===== config.mk =====
export PLATFORM = ihp-sg13g2
export DESIGN_NAME = seq_stage_ctrl
export DESIGN_NICKNAME = d
export VERILOG_FILES = /design/src/rtl/seq_stage_ctrl.sv
export SDC_FILE = /design/constraint.sdc
export NUM_CORES = 1
export LEC_CHECK = 0
export BUFFER_PORTS_ARGS = -buffer_cell sg13g2_buf_2
export CORE_MARGIN = 35
export CORE_UTILIZATION = 54
export DETAILED_ROUTE_END_ITERATION = 10
export HOLD_SLACK_MARGIN = 0.05
export PLACE_DENSITY = 0.83
export SYNTH_ARGS = -nofsm -noshare
export SYNTH_HDL_FRONTEND = slang
export SYNTH_SLANG_ARGS = --single-unit
export TNS_END_PERCENT = 20

===== constraint.sdc =====
create_clock -name clk -period 1.19 [get_ports clk]
set_input_delay 0.238 -clock clk [delete_from_list [all_inputs] [get_ports clk]]
set_output_delay 0.238 -clock clk [all_outputs]
set_load 0.01 [all_outputs]

===== src/rtl/seq_stage_ctrl.sv =====
// seq_stage_ctrl: read/activate sequencer. A start request issues `len` read
// beats; each beat travels through a DEPTH-stage token pipeline that advances
// only on en=1 edges, and raises `act` when it reaches the last stage.
//
// Ports:
//   clk       in   clock, rising edge
//   reset     in   asynchronous active-low reset
//   en        in   advance/qualify; 0 stalls pipeline, counters and FSM
//   start     in   start request, sampled in IDLE only
//   len       in   beats to issue, latched on start accept (0 = ignore start)
//   done      in   synchronous abort, overrides everything but reset
//   rd        out  first pipeline stage
//   act       out  last pipeline stage
//   stage     out  token occupancy of every stage
//   busy      out  sequencer not idle
//   act_cnt   out  act beats transferred since last start accept (wraps)
//   complete  out  one-cycle pulse after a normal finish
//   stall_cnt out  busy stall edges, saturating (0 unless SEQ_STAGE_CTRL_PERF_EN)
//
// Build option: define SEQ_STAGE_CTRL_PERF_EN to include the stall counter.
module seq_stage_ctrl #(
    parameter int unsigned DEPTH = 3,
    parameter int unsigned CNT_W = 8
) (
    input  logic             clk,
    input  logic             reset,
    input  logic             en,
    input  logic             start,
    input  logic [CNT_W-1:0] len,
    input  logic             done,
    output logic             rd,
    output logic             act,
    output logic [DEPTH-1:0] stage,
    output logic             busy,
    output logic [CNT_W-1:0] act_cnt,
    output logic             complete,
    output logic [15:0]      stall_cnt
);

    localparam int unsigned STALL_W = 16;

    typedef enum logic [1:0] {
        ST_IDLE  = 2'd0,
        ST_ISSUE = 2'd1,
        ST_DRAIN = 2'd2
    } state_e;

    state_e             state_q, state_d;
    logic [DEPTH-1:0]   pipe_q, pipe_d;
    logic [CNT_W-1:0]   issued_q, issued_d;
    logic [CNT_W-1:0]   len_q, len_d;
    logic [CNT_W-1:0]   act_cnt_q, act_cnt_d;
    logic               busy_q, busy_d;
    logic               complete_q, complete_d;

    logic               start_ok_c;
    logic               issue_last_c;
    logic               drain_last_c;

    // Start is only taken in IDLE, with a non-zero length, and never alongside an abort.
    assign start_ok_c   = (state_q == ST_IDLE) && start && !done && (len != '0);
    // This issuing edge emits the final beat.
    assign issue_last_c = (issued_q + CNT_W'(1)) == len_q;
    // After the next shift (with a 0 inserted) the pipeline is empty.
    assign drain_last_c = (pipe_q[DEPTH-2:0] == '0);

    // State register.
    always_ff @(posedge clk or negedge reset) begin
        if (!reset) begin
            state_q <= ST_IDLE;
        end else begin
            state_q <= state_d;
        end
    end

    // Next-state logic.
    always_comb begin
        state_d = state_q;
        if (done) begin
            state_d = ST_IDLE;
        end else begin
            case (state_q)
                ST_IDLE:  if (start_ok_c) state_d = ST_ISSUE;
                ST_ISSUE: if (en && issue_last_c) state_d = ST_DRAIN;
                ST_DRAIN: if (en && drain_last_c) state_d = ST_IDLE;
                default:  state_d = ST_IDLE;
            endcase
        end
    end

    // Datapath / output next values.
    always_comb begin
        pipe_d     = pipe_q;
        issued_d   = issued_q;
        len_d      = len_q;
        act_cnt_d  = act_cnt_q;
        complete_d = 1'b0;
        busy_d     = (state_d != ST_IDLE);

        // An act beat presented on the abort edge still transfers, so count it first.
        if (pipe_q[DEPTH-1] && en) begin
            act_cnt_d = act_cnt_q + CNT_W'(1);
        end

        if (done) begin
            pipe_d   = '0;
            issued_d = '0;
        end else begin
            case (state_q)
                ST_IDLE: begin
                    if (start_ok_c) begin
                        len_d     = len;
                        issued_d  = '0;
                        act_cnt_d = '0;
                    end
                end
                ST_ISSUE: begin
                    if (en) begin
                        pipe_d   = {pipe_q[DEPTH-2:0], 1'b1};
                        issued_d = issued_q + CNT_W'(1);
                    end
                end
                ST_DRAIN: begin
                    if (en) begin
                        pipe_d     = {pipe_q[DEPTH-2:0], 1'b0};
                        complete_d = drain_last_c;
                    end
                end
                default: ;
            endcase
        end
    end

    // Datapath registers.
    always_ff @(posedge clk or negedge reset) begin
        if (!reset) begin
            pipe_q     <= '0;
            issued_q   <= '0;
            len_q      <= '0;
            act_cnt_q  <= '0;
            busy_q     <= 1'b0;
            complete_q <= 1'b0;
        end else begin
            pipe_q     <= pipe_d;
            issued_q   <= issued_d;
            len_q      <= len_d;
            act_cnt_q  <= act_cnt_d;
            busy_q     <= busy_d;
            complete_q <= complete_d;
        end
    end

    assign rd       = pipe_q[0];
    assign act      = pipe_q[DEPTH-1];
    assign stage    = pipe_q;
    assign busy     = busy_q;
    assign act_cnt  = act_cnt_q;
    assign complete = complete_q;

`ifdef SEQ_STAGE_CTRL_PERF_EN
    logic [STALL_W-1:0] stall_cnt_q, stall_cnt_d;

    // Saturating count of stalled edges while busy; cleared by a new start.
    always_comb begin
        stall_cnt_d = stall_cnt_q;
        if (start_ok_c) begin
            stall_cnt_d = '0;
        end else if ((state_q != ST_IDLE) && !en && (stall_cnt_q != '1)) begin
            stall_cnt_d = stall_cnt_q + STALL_W'(1);
        end
    end

    always_ff @(posedge clk or negedge reset) begin
        if (!reset) begin
            stall_cnt_q <= '0;
        end else begin
            stall_cnt_q <= stall_cnt_d;
        end
    end

    assign stall_cnt = stall_cnt_q;
`else
    assign stall_cnt = '0;
`endif

endmodule


===== ihp-sg13g2_excerpts/config.mk =====
# From ihp-sg13g2/config.mk (excerpt)
# A value set with ?= is a default, which the design's own settings replace.
export DONT_USE_CELLS += \
sg13g2_lgcp_1 \
sg13g2_sighold \
sg13g2_slgcp_1 \
sg13g2_dfrbp_2
export IO_PLACER_V ?= Metal2
export IO_PLACER_H ?= Metal3
export CORE_MARGIN ?= 17.5
export PLACE_DENSITY ?= 0.65
export MIN_ROUTING_LAYER    ?= Metal2
export MAX_ROUTING_LAYER    ?= Metal5

===== ihp-sg13g2_excerpts/tech.lef =====
# From ihp-sg13g2/lef/sg13g2_tech.lef (excerpt)
LAYER Metal2
  TYPE ROUTING ;
  DIRECTION VERTICAL ;
  PITCH 0.48 ;
  WIDTH 0.20 ;
END Metal2
LAYER Metal3
  TYPE ROUTING ;
  DIRECTION HORIZONTAL ;
  PITCH 0.42 ;
  WIDTH 0.20 ;
END Metal3
LAYER Metal4
  TYPE ROUTING ;
  DIRECTION VERTICAL ;
  PITCH 0.48 ;
  WIDTH 0.20 ;
END Metal4
LAYER Metal5
  TYPE ROUTING ;
  DIRECTION HORIZONTAL ;
  PITCH 0.42 ;
  WIDTH 0.20 ;
END Metal5
# From ihp-sg13g2/lef/sg13g2_stdcell.lef (excerpt)
SITE CoreSite
  CLASS CORE ;
  SIZE 0.48 BY 3.78 ;
END CoreSite

===== ihp-sg13g2_excerpts/setRC.tcl =====
# From ihp-sg13g2/setRC.tcl (excerpt)
# Resistance in kohm and capacitance in pF, per um of wire. Final timing uses extracted values instead.
set_layer_rc -layer Metal2 -resistance 2.53519E-03 -capacitance 1.69121E-04
set_layer_rc -layer Metal3 -resistance 1.54329E-03 -capacitance 1.82832E-04
set_layer_rc -layer Metal4 -resistance 6.31424E-04 -capacitance 1.66454E-04
set_layer_rc -layer Metal5 -resistance 6.84051E-04 -capacitance 8.57431E-05
set_wire_rc -signal -resistance 2.07259E-03 -capacitance 1.73072E-04
set_wire_rc -clock -resistance 2.48603E-03 -capacitance 1.44812E-04

===== ihp-sg13g2_excerpts/cells.lib =====
/* Parts of the Liberty data used for synthesis and timing (excerpt, values as in the source). It
   holds, for a selection of cell families, the type with the most instances after synthesis (run
   1). Some cells of the worst setup path after layout (run 1) are included. Delay tables are given
   for some arcs of that path. Where several tables fit an arc's edges, the slowest sets its delay;
   tables that set no delay on this path are left out. The other tables are samples, cut to their
   first index points. Other cells, attributes and tables are omitted. */
/* ihp-sg13g2/lib/sg13g2_stdcell_typ_1p20V_25C.lib */
library (sg13g2_stdcell_typ_1p20V_25C) {
  delay_model : table_lookup;
  capacitive_load_unit (1,pf);
  leakage_power_unit : "1pW";
  time_unit : "1ns";
  voltage_unit : "1V";
  nom_temperature : 25;
  nom_voltage : 1.2;
  operating_conditions (sg13g2_stdcell_typ_1p20V_25C) {
    process : 1;
    temperature : 25;
    voltage : 1.2;
  }
  power_lut_template (POWER_7x7ds1) {
    variable_1 : input_transition_time;
    variable_2 : total_output_net_capacitance;
  }
  lu_table_template (TIMING_DELAY_7x7ds1) {
    variable_1 : input_net_transition;
    variable_2 : total_output_net_capacitance;
  }
  power_lut_template (passive_POWER_7x1ds1) {
    variable_1 : input_transition_time;
  }
  cell (sg13g2_a21o_1) {
    area : 12.7008;
    pin (X) {
      direction : "output";
      function : "((A1*A2)+B1)";
      timing () {
        related_pin : "A1";
        timing_sense : positive_unate;
        timing_type : combinational;
        when : "!B1";
        cell_fall (TIMING_DELAY_7x7ds1) {
          index_1 ("0.0186, 0.0966, 0.174, 0.3294, 0.6408, 1.263, 2.5074");
          index_2 ("0.001, 0.0234, 0.039, 0.0648, 0.108, 0.18, 0.3");
          values ( \
            "0.0920313, 0.15567, 0.191379, 0.249237, 0.345431, 0.50541, 0.771917", \
            "0.121914, 0.18623, 0.222115, 0.27992, 0.376049, 0.536137, 0.802504", \
            "0.142003, 0.208081, 0.244239, 0.302252, 0.39852, 0.558587, 0.824769", \
            "0.171254, 0.24099, 0.277612, 0.336056, 0.432499, 0.592608, 0.85904", \
            "0.209216, 0.28636, 0.324124, 0.382978, 0.479533, 0.63979, 0.906487", \
            "0.254496, 0.345753, 0.386177, 0.447115, 0.543385, 0.703412, 0.970003", \
            "0.310362, 0.422948, 0.468375, 0.53322, 0.633791, 0.795325, 1.06228" \
          );
        }
      }
    }
    pin (A1) {
      direction : "input";
      capacitance : 0.00271758;
    }
    pin (A2) {
      direction : "input";
      capacitance : 0.00280734;
    }
    pin (B1) {
      direction : "input";
      capacitance : 0.00263163;
    }
  }
  cell (sg13g2_buf_1) {
    area : 7.2576;
    cell_leakage_power : 110.317;
    pin (X) {
      direction : "output";
      function : "A";
    }
    pin (A) {
      direction : "input";
      capacitance : 0.00226339;
    }
  }
  cell (sg13g2_dfrbpq_1) {
    area : 48.9888;
    cell_leakage_power : 510.516;
    pin (Q) {
      direction : "output";
      function : "IQ";
    }
    pin (CLK) {
      direction : "input";
      capacitance : 0.00276968;
      internal_power () {
        rise_power (passive_POWER_7x1ds1) {
          index_1 ("0.0186, 0.0966, 0.174");
          values ( \
            "0.0110468, 0.0106605, 0.0106869" \
          );
        }
      }
    }
    pin (D) {
      direction : "input";
      capacitance : 0.00141962;
    }
    pin (RESET_B) {
      direction : "input";
      capacitance : 0.00508666;
    }
    ff (IQ,IQN) {
      clear : "RESET_B'";
      clocked_on : "CLK";
      next_state : "D";
    }
  }
  cell (sg13g2_mux2_1) {
    area : 18.144;
    cell_leakage_power : 246.339;
    pin (X) {
      direction : "output";
      function : "(!S*A0)+(S*A1)";
      internal_power () {
        related_pin : "S";
        rise_power (POWER_7x7ds1) {
          index_1 ("0.0186, 0.0966");
          index_2 ("0.001, 0.0234, 0.039");
          values ( \
            "0.00907677, 0.00945737, 0.00948487", \
            "0.00898543, 0.00934673, 0.00940513" \
          );
        }
      }
    }
    pin (A0) {
      direction : "input";
      capacitance : 0.00278055;
    }
    pin (A1) {
      direction : "input";
      capacitance : 0.00288461;
    }
    pin (S) {
      direction : "input";
      capacitance : 0.00505031;
    }
  }
  cell (sg13g2_nand4_1) {
    area : 10.8864;
    pin (Y) {
      direction : "output";
      function : "!(A*B*C*D)";
      timing () {
        related_pin : "D";
        timing_sense : negative_unate;
        timing_type : combinational;
        cell_fall (TIMING_DELAY_7x7ds1) {
          index_1 ("0.0186, 0.0966, 0.174, 0.3294, 0.6408, 1.263, 2.5074");
          index_2 ("0.001, 0.0234, 0.039, 0.0648, 0.108, 0.18, 0.3");
          values ( \
            "0.0829563, 0.26089, 0.383439, 0.585524, 0.924268, 1.4886, 2.429", \
            "0.108794, 0.289985, 0.412895, 0.615797, 0.954387, 1.51909, 2.45905", \
            "0.1265, 0.313436, 0.436884, 0.639755, 0.978807, 1.54337, 2.48389", \
            "0.15249, 0.354015, 0.480567, 0.684932, 1.02435, 1.58912, 2.53059", \
            "0.187634, 0.422377, 0.557601, 0.77073, 1.11463, 1.68012, 2.62139", \
            "0.228723, 0.531543, 0.685669, 0.918641, 1.28188, 1.86062, 2.80524", \
            "0.284925, 0.693449, 0.885356, 1.15815, 1.56272, 2.18255, 3.1595" \
          );
        }
      }
    }
    pin (A) {
      direction : "input";
      capacitance : 0.00287103;
    }
    pin (B) {
      direction : "input";
      capacitance : 0.00301034;
    }
    pin (C) {
      direction : "input";
      capacitance : 0.00302907;
    }
    pin (D) {
      direction : "input";
      capacitance : 0.00299934;
    }
  }
  cell (sg13g2_nor2_1) {
    area : 7.2576;
    cell_leakage_power : 82.9235;
    pin (Y) {
      direction : "output";
      function : "!(A+B)";
    }
    pin (A) {
      direction : "input";
      capacitance : 0.00304068;
    }
    pin (B) {
      direction : "input";
      capacitance : 0.00291906;
    }
  }
}

**Word-level counts from Yosys, hierarchy flattened**

Cells that the tools add are included.

- Add/subtract/negate cells: 2
- Equal/unequal tests: 6
- Muxes and demuxes: 20
- Bitwise gates (word level): 1
- Reduce and logical (&&, ||, !) cells: 16

Operator list:

| kind | count |
|---|---|
| 2-to-1 mux 8 bit | 7 |
| adder 8 x 1 -> 8 bit, second input constant | 2 |
| one-hot mux 8 bit (2 select lines) | 1 |
| 2-to-1 mux 3 bit | 3 |
| != test 3 bit, second input constant | 3 |
| AND reduction 3 bit | 3 |
| == test 8 bit | 1 |
| 2-to-1 mux 2 bit | 4 |
| nonzero test 8 bit | 1 |
| logical AND 1 bit | 6 |
| one-hot mux 2 bit (3 select lines) | 1 |
| one-hot mux 3 bit (2 select lines) | 1 |
| nonzero test 3 bit | 2 |
| zero test 2 bit | 2 |
| 2-to-1 mux 1 bit | 3 |
| == test 2 x 1 -> 1 bit, second input constant | 1 |
| == test 2 bit, second input constant | 1 |
| nonzero test 2 bit | 1 |
| zero test 1 bit | 1 |
| inverter 1 bit | 1 |

- Bits in registers: 31
- Bits of input ports: 13

**Logic depth before layout (Yosys ltp)**

Gate-level depths: netlist (run 1).

- Depth in word-level cells: 8
- Depth in mapped cells: 6
- Mapped depth without buffers: 5

**Worst setup path after synthesis (run 1)**

Ideal clock, no wire load.

- Path type: register to register
- Start: reg issued_q[0]
- End: reg state_q[1]
- Arrival time: 972 ps
- Data required time: 1073 ps
- Path slack: 101 ps
- Stages on the path, launching flop included: 7
- Path buffers: 1
- Clock period less this slack: 1089 ps
- Cell sequence: dfrbpq_1 > nand4_1 > buf_4 > o21ai_1 > nand4_1 > a221oi_1 > a21o_1

- Word-level cells in the longest chain between the ends: 6

Ends and longest elaborated chain:

| element | line | source |
|---|---|---|
| start, declared | 50 | `logic [CNT_W-1:0] issued_q, issued_d;` |
| start signal, assigned | 145 | `issued_q <= issued_d;` |
| adder 8 x 1 -> 8 bit | 63 | `assign issue_last_c = (issued_q + CNT_W'(1)) == len_q;` |
| == test 8 bit | 63 |  |
| logical AND 1 bit | 84 | `ST_ISSUE: if (en && issue_last_c) state_d = ST_DRAIN;` |
| 2-to-1 mux 2 bit | 84 |  |
| one-hot mux 2 bit (3 select lines) | 82 | `case (state_q)` |
| 2-to-1 mux 2 bit | 79 | `if (done) begin` |
| via state_d[1] | 48 | `state_e state_q, state_d;` |
| end signal, assigned | 72 | `state_q <= state_d;` |
| end, declared | 48 |  |

The timed path passes the listed nets, and every way through them passes these cells.
A chain may end at the register's enable or synchronous reset.

**Worst setup path after layout (run 1)**

- Start: reg issued_q[3]
- End: reg state_q[1]

Same word-level chain as after synthesis.

**Use of the excerpt's cells after synthesis (run 1)**

Instances and area:

| cell | count | total area (µm²) |
|---|---|---|
| dfrbpq_1 | 31 | 1518.7 |
| nor2_1 | 25 | 181.4 |
| buf_1 | 21 | 152.4 |
| mux2_1 | 13 | 235.9 |
| nand4_1 | 3 | 32.7 |
| a21o_1 | 2 | 25.4 |
| other types (23) | 92 | 938.0 |
| total | 187 | 3084.4 |

**Worst setup path after layout (run 1), arc by arc**

Extracted parasitics: loads include the wires, and delays are computed at the effective capacitance, not at the whole load.

- Path type: register to register
- Launch clock arrival: 0.2163 ns

Arcs:

| cell | arc | transitions | wire delay to the input (ns) | input slew (ns) | load (pF) | cell delay (ns) | arrival at the output (ns) |
|---|---|---|---|---|---|---|---|
| dfrbpq_1 | CLK->Q | rise->rise | 0.0000 | 0.0358 | 0.0069 | 0.1819 | 0.3981 |
| nand4_1 | D->Y | rise->fall | 0.0000 | 0.0385 | 0.0031 | 0.1060 | 0.5042 |
| buf_2 | A->X | fall->fall | 0.0000 | 0.0760 | 0.0172 | 0.1096 | 0.6138 |
| buf_1 | A->X | fall->fall | 0.0003 | 0.0395 | 0.0261 | 0.1229 | 0.7370 |
| or2_2 | A->X | fall->fall | 0.0002 | 0.0869 | 0.0080 | 0.1594 | 0.8966 |
| a21oi_1 | A1->Y | fall->rise | 0.0001 | 0.0401 | 0.0065 | 0.0869 | 0.9836 |
| a221oi_1 | A1->Y | rise->fall | 0.0001 | 0.0820 | 0.0079 | 0.1128 | 1.0964 |
| a21o_1 | A1->X | fall->fall | 0.0001 | 0.0975 | 0.0036 | 0.1296 | 1.2261 |

- Arrival time: 1.2261 ns
- Data required time: 1.2943 ns
- Path slack: 0.0682 ns

==> results of run 1 <==
-- where the power goes --
group / total, mW / internal [mW] / switching, mW
Clock: 0.517 / 0.278 / 0.238
Sequential: 1.54 / 1.50 / 0.0379
Combinational: 0.251 / 0.131 / 0.120
-- logic make-up (layout without fill, tap and decap cells) --
kind of cell	Yosys count	after routing	synth area share (%)
buffers and inverters	29	66	6.941
multiplexers	14	14	8.294
XOR/XNOR	15	15	7.059
flip-flops	31	31	49.24
AND/OR/NAND/NOR	74	74	20.82
other	1	16	0.2353
AO/OA/AOI/OAI	23	23	7.411
-- synth_stat cells --
library cell	instances
a21o_1	2
a21oi_1	6
a221oi_1	2
a22oi_1	1
and2_1	2
and3_1	1
buf_1	21
buf_4	2
dfrbpq_1	31
inv_1	6
mux2_1	13
mux2_2	1
nand2_1	12
nand2_2	1
nand2b_1	6
nand3_1	6
nand3b_1	1
nand4_1	3
nor2_1	25
nor2b_1	7
nor3_1	4
nor4_1	3
nor4_2	1
o21ai_1	12
or2_2	1
or3_1	1
tielo	1
xnor2_1	8
xor2_1	7
-- registers in the layout, summed over array words and instances, names as in the netlist --
signal    cells
issued_q      8
act_cnt       8
len_q         8
state_q       2
stage         3
busy          1
complete      1
-- final cells by class --
class	instances	area, µm²
Tie cell	16	116.1
Sequential cell	31	1519
Timing Repair Buffer	50	417.3
Multi-Input combinational cell	126	1348
Fill cell	265	1843
Clock buffer	9	130.6
Inverter	6	32.66
Clock inverter	1	5.443
-- metrics by stage --
step	power, mW	worst slack (ps)	instance area (µm²)	TNS [ps]
after floorplan	1.731	100.7	3193	0
after global placement	1.796	-37.63	3420	-95.46
after detailed placement	1.804	-74.93	3420	-504.4
after CTS	2.322	0.7734	3556	0
after global routing	2.401	-13.64	3569	-21.34
final	2.309	68.22	3569	0
-- layer usage --
metal | track usage, % | share of wire (%)
Metal5 | 0 | 0
Metal4 | 0 | 2.3
Metal3 | 5.985 | 42
Metal2 | 10.09 | 55
-- how the worst max path moves through the flow --
stage / end / cells past startpoint / startpoint
finish: state_q[1]$_DFF_PN0_ / 7 / issued_q[3]$_DFFE_PN0P_
global route: state_q[1]$_DFF_PN0_ / 7 / issued_q[1]$_DFFE_PN0P_
CTS: issued_q[7]$_DFFE_PN0P_ / 7 / issued_q[2]$_DFFE_PN0P_
detailed placement: issued_q[6]$_DFFE_PN0P_ / 7 / len[2]
global placement: issued_q[4]$_DFFE_PN0P_ / 7 / len[2]
floorplan: state_q[1]$_DFF_PN0_ / 6 / issued_q[0]$_DFFE_PN0P_
-- what timing repair did --
item,4_1_cts,5_1_grt
setup buffers,0,1
resized for setup,0,1
setup endpoints to repair,0,4
==> flow_metrics.py, run 1 <==
metrics = {
    "timing": {
        "clock_skew_ps": 6.103,
        "worst_pin_slew_ps": 284.9,
        "whs_ps": 215.5,
        "setup_viol": 0,
        "fmax_ghz": 0.8914,
        "slew_viol_final": 0,
        "drv_fanout": 0,
        "min_period_ps": 1122,
        "slew_headroom_pct": 88.64,
        "fin_crit_sh_pct": 94.27,
        "finalHoldViolations": 0,
    },
    "routing": {
        "drtIter0Drc": 65,
        "vias": 1305,
        "drt-vias-per-instance": 5.460,
        "wl_metal3_um": 2547,
        "drc": 0,
        "dr.pass1.iters": 4,
        "routed_wl_um": 6024,
        "ant_nets": 0,
        "wl_per_cell_um": 25.21,
        "metal4WireLength_um": 138,
        "wl_metal2_um": 3338,
    },
    "setup_path": {
        "rr_startpoint": "issued_q[3]$_DFFE_PN0P_",
        "path_max_fanout": 6,
        "ff2ff_path_depth": 7,
        "cp_data_arrival_time_ps": 1230,
        "rr_endpoint": "state_q[1]$_DFF_PN0_",
        "cp-start-kind": "register",
        "crit_chain": "nand4_1 > buf_2 > buf_1 > or2_2 > a21oi_1 > a221oi_1 > a21o_1",
        "crit_family": "compound AO/OA/AOI/OAI gates",
        "rrSetupSlack_ps": 70,
        "worstSetupPathType": "register to register",
        "cpPeakStageDelay_ps": 180,
        "end_kind": "register",
        "cp.required_ps": 1290,
        "cp_num_buf_inv": 2,
        "crit_slowest_cell": "dfrbpq_1",
    },
    "clocking": {
        "ctsHtreeMaxLevel": 3,
        "cts_sinks": 31,
        "root_buffer": "buf_4",
        "clk_latency_ps": 220,
        "clkTransAtPathRegs_ps": 40,
        "numCtsBuffers": 9,
        "cts_hold_buf": 0,
        "cts_tree": "done",
        "cts_buffer_depth": 2,
    },
    "finish": {
        "final_cells": 239,
        "nets": 253,
        "final_util_pct": 65.94,
        "final_cell_mix": "dfrbpq_1, buf_2, nor2_1",
        "drive_gt1_share_pct": 18.41,
        "final_common_cell": "dfrbpq_1",
        "diodes": 0,
        "area_delta_synth_final_pct": 15.71,
    },
    "synth": {
        "avgSynthCellArea_um2": 16.49,
        "yosys_warnings": 1,
        "synth_top_area_share_pct": 49.24,
        "synth.distinct_cells": 29,
        "ys_ff_latch": 31,
        "seq_area_frac_synth_pct": 49.24,
        "syn_area_mm2": 0.003084,
        "synth_cells": 187,
        "yosys.area.top_type": "dfrbpq_1",
        "ys_top_cells_by_area": "dfrbpq_1, mux2_1, nor2_1",
    },
    "global_route": {
        "grt_max_degree": 9,
        "grt_pass1_wl_um": 9021,
        "grtUsageTotal_pct": 3.918,
        "antenna_found_initial": 0,
        "grt_pass1_vias": 1298,
        "gr-total-overflow": 0,
    },
    "place": {
        "hpwl_um": 5005,
        "dp.cells": 228,
        "portBuffers": 27,
        "routabilityCongestion": 0.5139,
    },
    "floorplanning": {
        "die_h_um": 145.6,
        "io_pins": 44,
        "row_count": 19,
        "taps": 0,
        "coreArea_mm2": 0.005412,
        "dieArea_mm2": 0.02119,
        "die_x_um": 145.6,
        "initial_utilization_pct": 56.99,
    },
    "power_and_ir_drop": {
        "leakagePower_nw": 132.8,
        "ir_worst_vdd_mv": 7.723,
        "powerDensity_mw_per_mm2": 646.9,
    },
    "worst_hold_path": {
        "hold_class": "input port to register",
        "whs_endpoint": "len_q[7]$_DFFE_PN0P_",
        "worstHoldStart": "len[7]",
        "min_path_cells": 2,
    },
    "flow_run": {
        "cap_violations": 0,
    },
    "outcome": {
        "status": "finished, final reports clean",
    },
}
No activity file was read; power rests on OpenSTA's default activity.
==> inputs of run 2 (changes only) <==
Settings changed: GPL_TIMING_DRIVEN set to 0.
==> flow_metrics.py, run 2 (synthesis gave the netlist of run 1 again) <==
metrics = {
    "outcome": {
        "status": "finished, final reports clean",
    },
    "clocking": {
        "cts_tree": "done",
        "cts_hold_buf": 0,
        "ctsHtreeMaxLevel": 3,
        "numCtsBuffers": 9,
        "clk_latency_ps": 210,
        "cts_sinks": 31,
        "root_buffer": "buf_4",
        "cts_buffer_depth": 2,
        "clkTransAtPathRegs_ps": 40,
    },
    "power_and_ir_drop": {
        "pwr-share-clk_pct": 22.1,
        "p_comb_share_pct": 11.6,
        "powerDensity_mw_per_mm2": 626.5,
        "ir_worst_vdd_mv": 3.186,
        "leakagePower_nw": 123.4,
        "internal_power_mw": 1.923,
        "seqPwrFrac_pct": 66.4,
        "p_sw_uw": 401.8,
        "power.share.switching_pct": 17.29,
    },
    "finish": {
        "final_common_cell": "buf_1",
        "nets": 268,
        "drive_gt1_share_pct": 19.69,
        "final_cell_mix": "buf_1, buf_2, dfrbpq_1",
        "diodes": 0,
        "finish.instance_area_mm2": 0.003710,
        "area_delta_synth_final_pct": 20.29,
    },
    "floorplanning": {
        "row_count": 19,
        "die_x_um": 145.6,
        "coreArea_mm2": 0.005412,
        "taps": 0,
        "dieArea_mm2": 0.02119,
        "io_pins": 44,
        "die_h_um": 145.6,
        "initial_utilization_pct": 56.99,
    },
    "setup_path": {
        "crit_slowest_cell": "a221oi_1",
        "crit_chain": "nand4_1 > buf_4 > o21ai_1 > nand4_1 > a221oi_1 > a21o_1",
        "cpPeakStageDelay_ps": 260,
        "cp.required_ps": 1290,
        "cp-start-kind": "register",
        "end_kind": "register",
        "worstSetupPathType": "register to register",
        "path_max_fanout": 5,
        "worst_path_most_repeated_cell": "nand4_1",
        "cp_data_arrival_time_ps": 1260,
    },
    "routing": {
        "vias": 1388,
        "drtIter0Drc": 42,
        "wl_per_cell_um": 24.67,
        "drc": 0,
        "ant_nets": 0,
        "routed_wl_um": 6266,
        "drt-vias-per-instance": 5.465,
        "dr.pass1.iters": 4,
    },
    "place": {
        "routabilityCongestion": 0.5103,
        "portBuffers": 26,
        "hpwl_um": 4901,
        "placed_area_mm2": 0.003487,
    },
    "global_route": {
        "grtUsageTotal_pct": 4.046,
        "gr-total-overflow": 0,
        "top_usage_layer": "Metal2",
        "antenna_found_initial": 0,
        "use_metal2_pct": 10.48,
        "grt_pass1_wl_um": 9338,
        "metal3_usage_pct": 6.132,
        "grt_max_degree": 9,
        "grt_pass1_vias": 1343,
        "use_metal4_pct": 0,
    },
    "timing": {
        "slew_viol_final": 0,
        "rsz0062_at_grt": "true",
        "fmax_ghz": 0.8585,
        "fin_crit_sh_pct": 97.89,
        "setup_viol": 0,
        "min_period_ps": 1165,
        "slew_headroom_pct": 87.62,
        "worst_pin_slew_ps": 310.3,
        "clock_skew_ps": 3.576,
        "whs_ps": 160.6,
        "finalHoldViolations": 0,
        "drv_fanout": 0,
    },
    "flow_run": {
        "cap_violations": 0,
    },
    "worst_hold_path": {
        "hold_class": "input port to register",
    },
}
run 2: power groups by stage:
| stage | clock [mW] | sequential, mW | combinational [mW] |
|---|---|---|---|
| 5_1_grt | 0.565 | 1.55 | 0.296 |
| 4_1_cts | 0.528 | 1.54 | 0.261 |
| 3_5_place_dp | 0 | 1.56 | 0.251 |
| 6_report | 0.513 | 1.54 | 0.269 |
| 2_1_floorplan | 0 | 1.55 | 0.182 |
| 3_3_place_gp | 0 | 1.56 | 0.241 |
run 2: metal layers:
| layer | wire length, µm | vias to the layer above |
|---|---|---|
| Metal1 | - | 754 |
| Metal2 | 3443 | 606 |
| Metal3 | 2685 | 28 |
| Metal4 | 137 | 0 |
| Metal5 | 0 | - |
run 2: what timing repair did:
action	CTS	global route
endpoints found under the setup margin	4	3
setup buffers	6	3
gates resized for setup	9	3
pin swaps	6	4
run 2: worst paths after layout:
kind	start	end	slack, ps	cells after the start
hold reg to reg	issued_q[7]$_DFFE_PN0P_	issued_q[7]$_DFFE_PN0P_	330	1
min in group asynchronous	reset	act_cnt[5]$_DFF_PN0_	350	2
hold / removal	done	stage[2]$_DFFE_PN0P_	160	2
setup / recovery	issued_q[3]$_DFFE_PN0P_	state_q[1]$_DFF_PN0_	30	6
max in group asynchronous	reset	act_cnt[0]$_DFF_PN0_	540	3
setup reg to reg	issued_q[3]$_DFFE_PN0P_	state_q[1]$_DFF_PN0_	30	6
run 2: critical path: cells and delay by family (launching register included):
kind	cells	cell delay, ps
AO/OA/AOI/OAI	3	520
buffers and inverters	1	100
AND/OR/NAND/NOR	2	220
flip-flops	1	190
run 2: final cells by class:
type	count	area, µm²
Inverter	6	32.66
Sequential cell	31	1526
Timing Repair Buffer	42	353.8
Tie cell	16	116.1
Clock inverter	1	5.443
Clock buffer	9	130.6
Buffer	23	183.3
Fill cell	275	1702
Multi-Input combinational cell	126	1363
run 2: per-stage QoR:
| step | TNS (ps) | std cells | worst slack (ps) | utilization, % | power [mW] |
|---|---|---|---|---|---|
| 3_5_place_dp | -2197 | 236 | -188.6 | 64.43 | 1.811 |
| 3_3_place_gp | -1155 | 228 | -121.7 | 63.36 | 1.798 |
| 2_1_floorplan | 0 | 202 | 100.7 | - | 1.731 |
| 6_report | 0 | 254 | 25.13 | 68.56 | 2.325 |
| 4_1_cts | -6.041 | 252 | -6.041 | 68.42 | 2.331 |
| 5_1_grt | -73.62 | 254 | -47.67 | 68.56 | 2.409 |
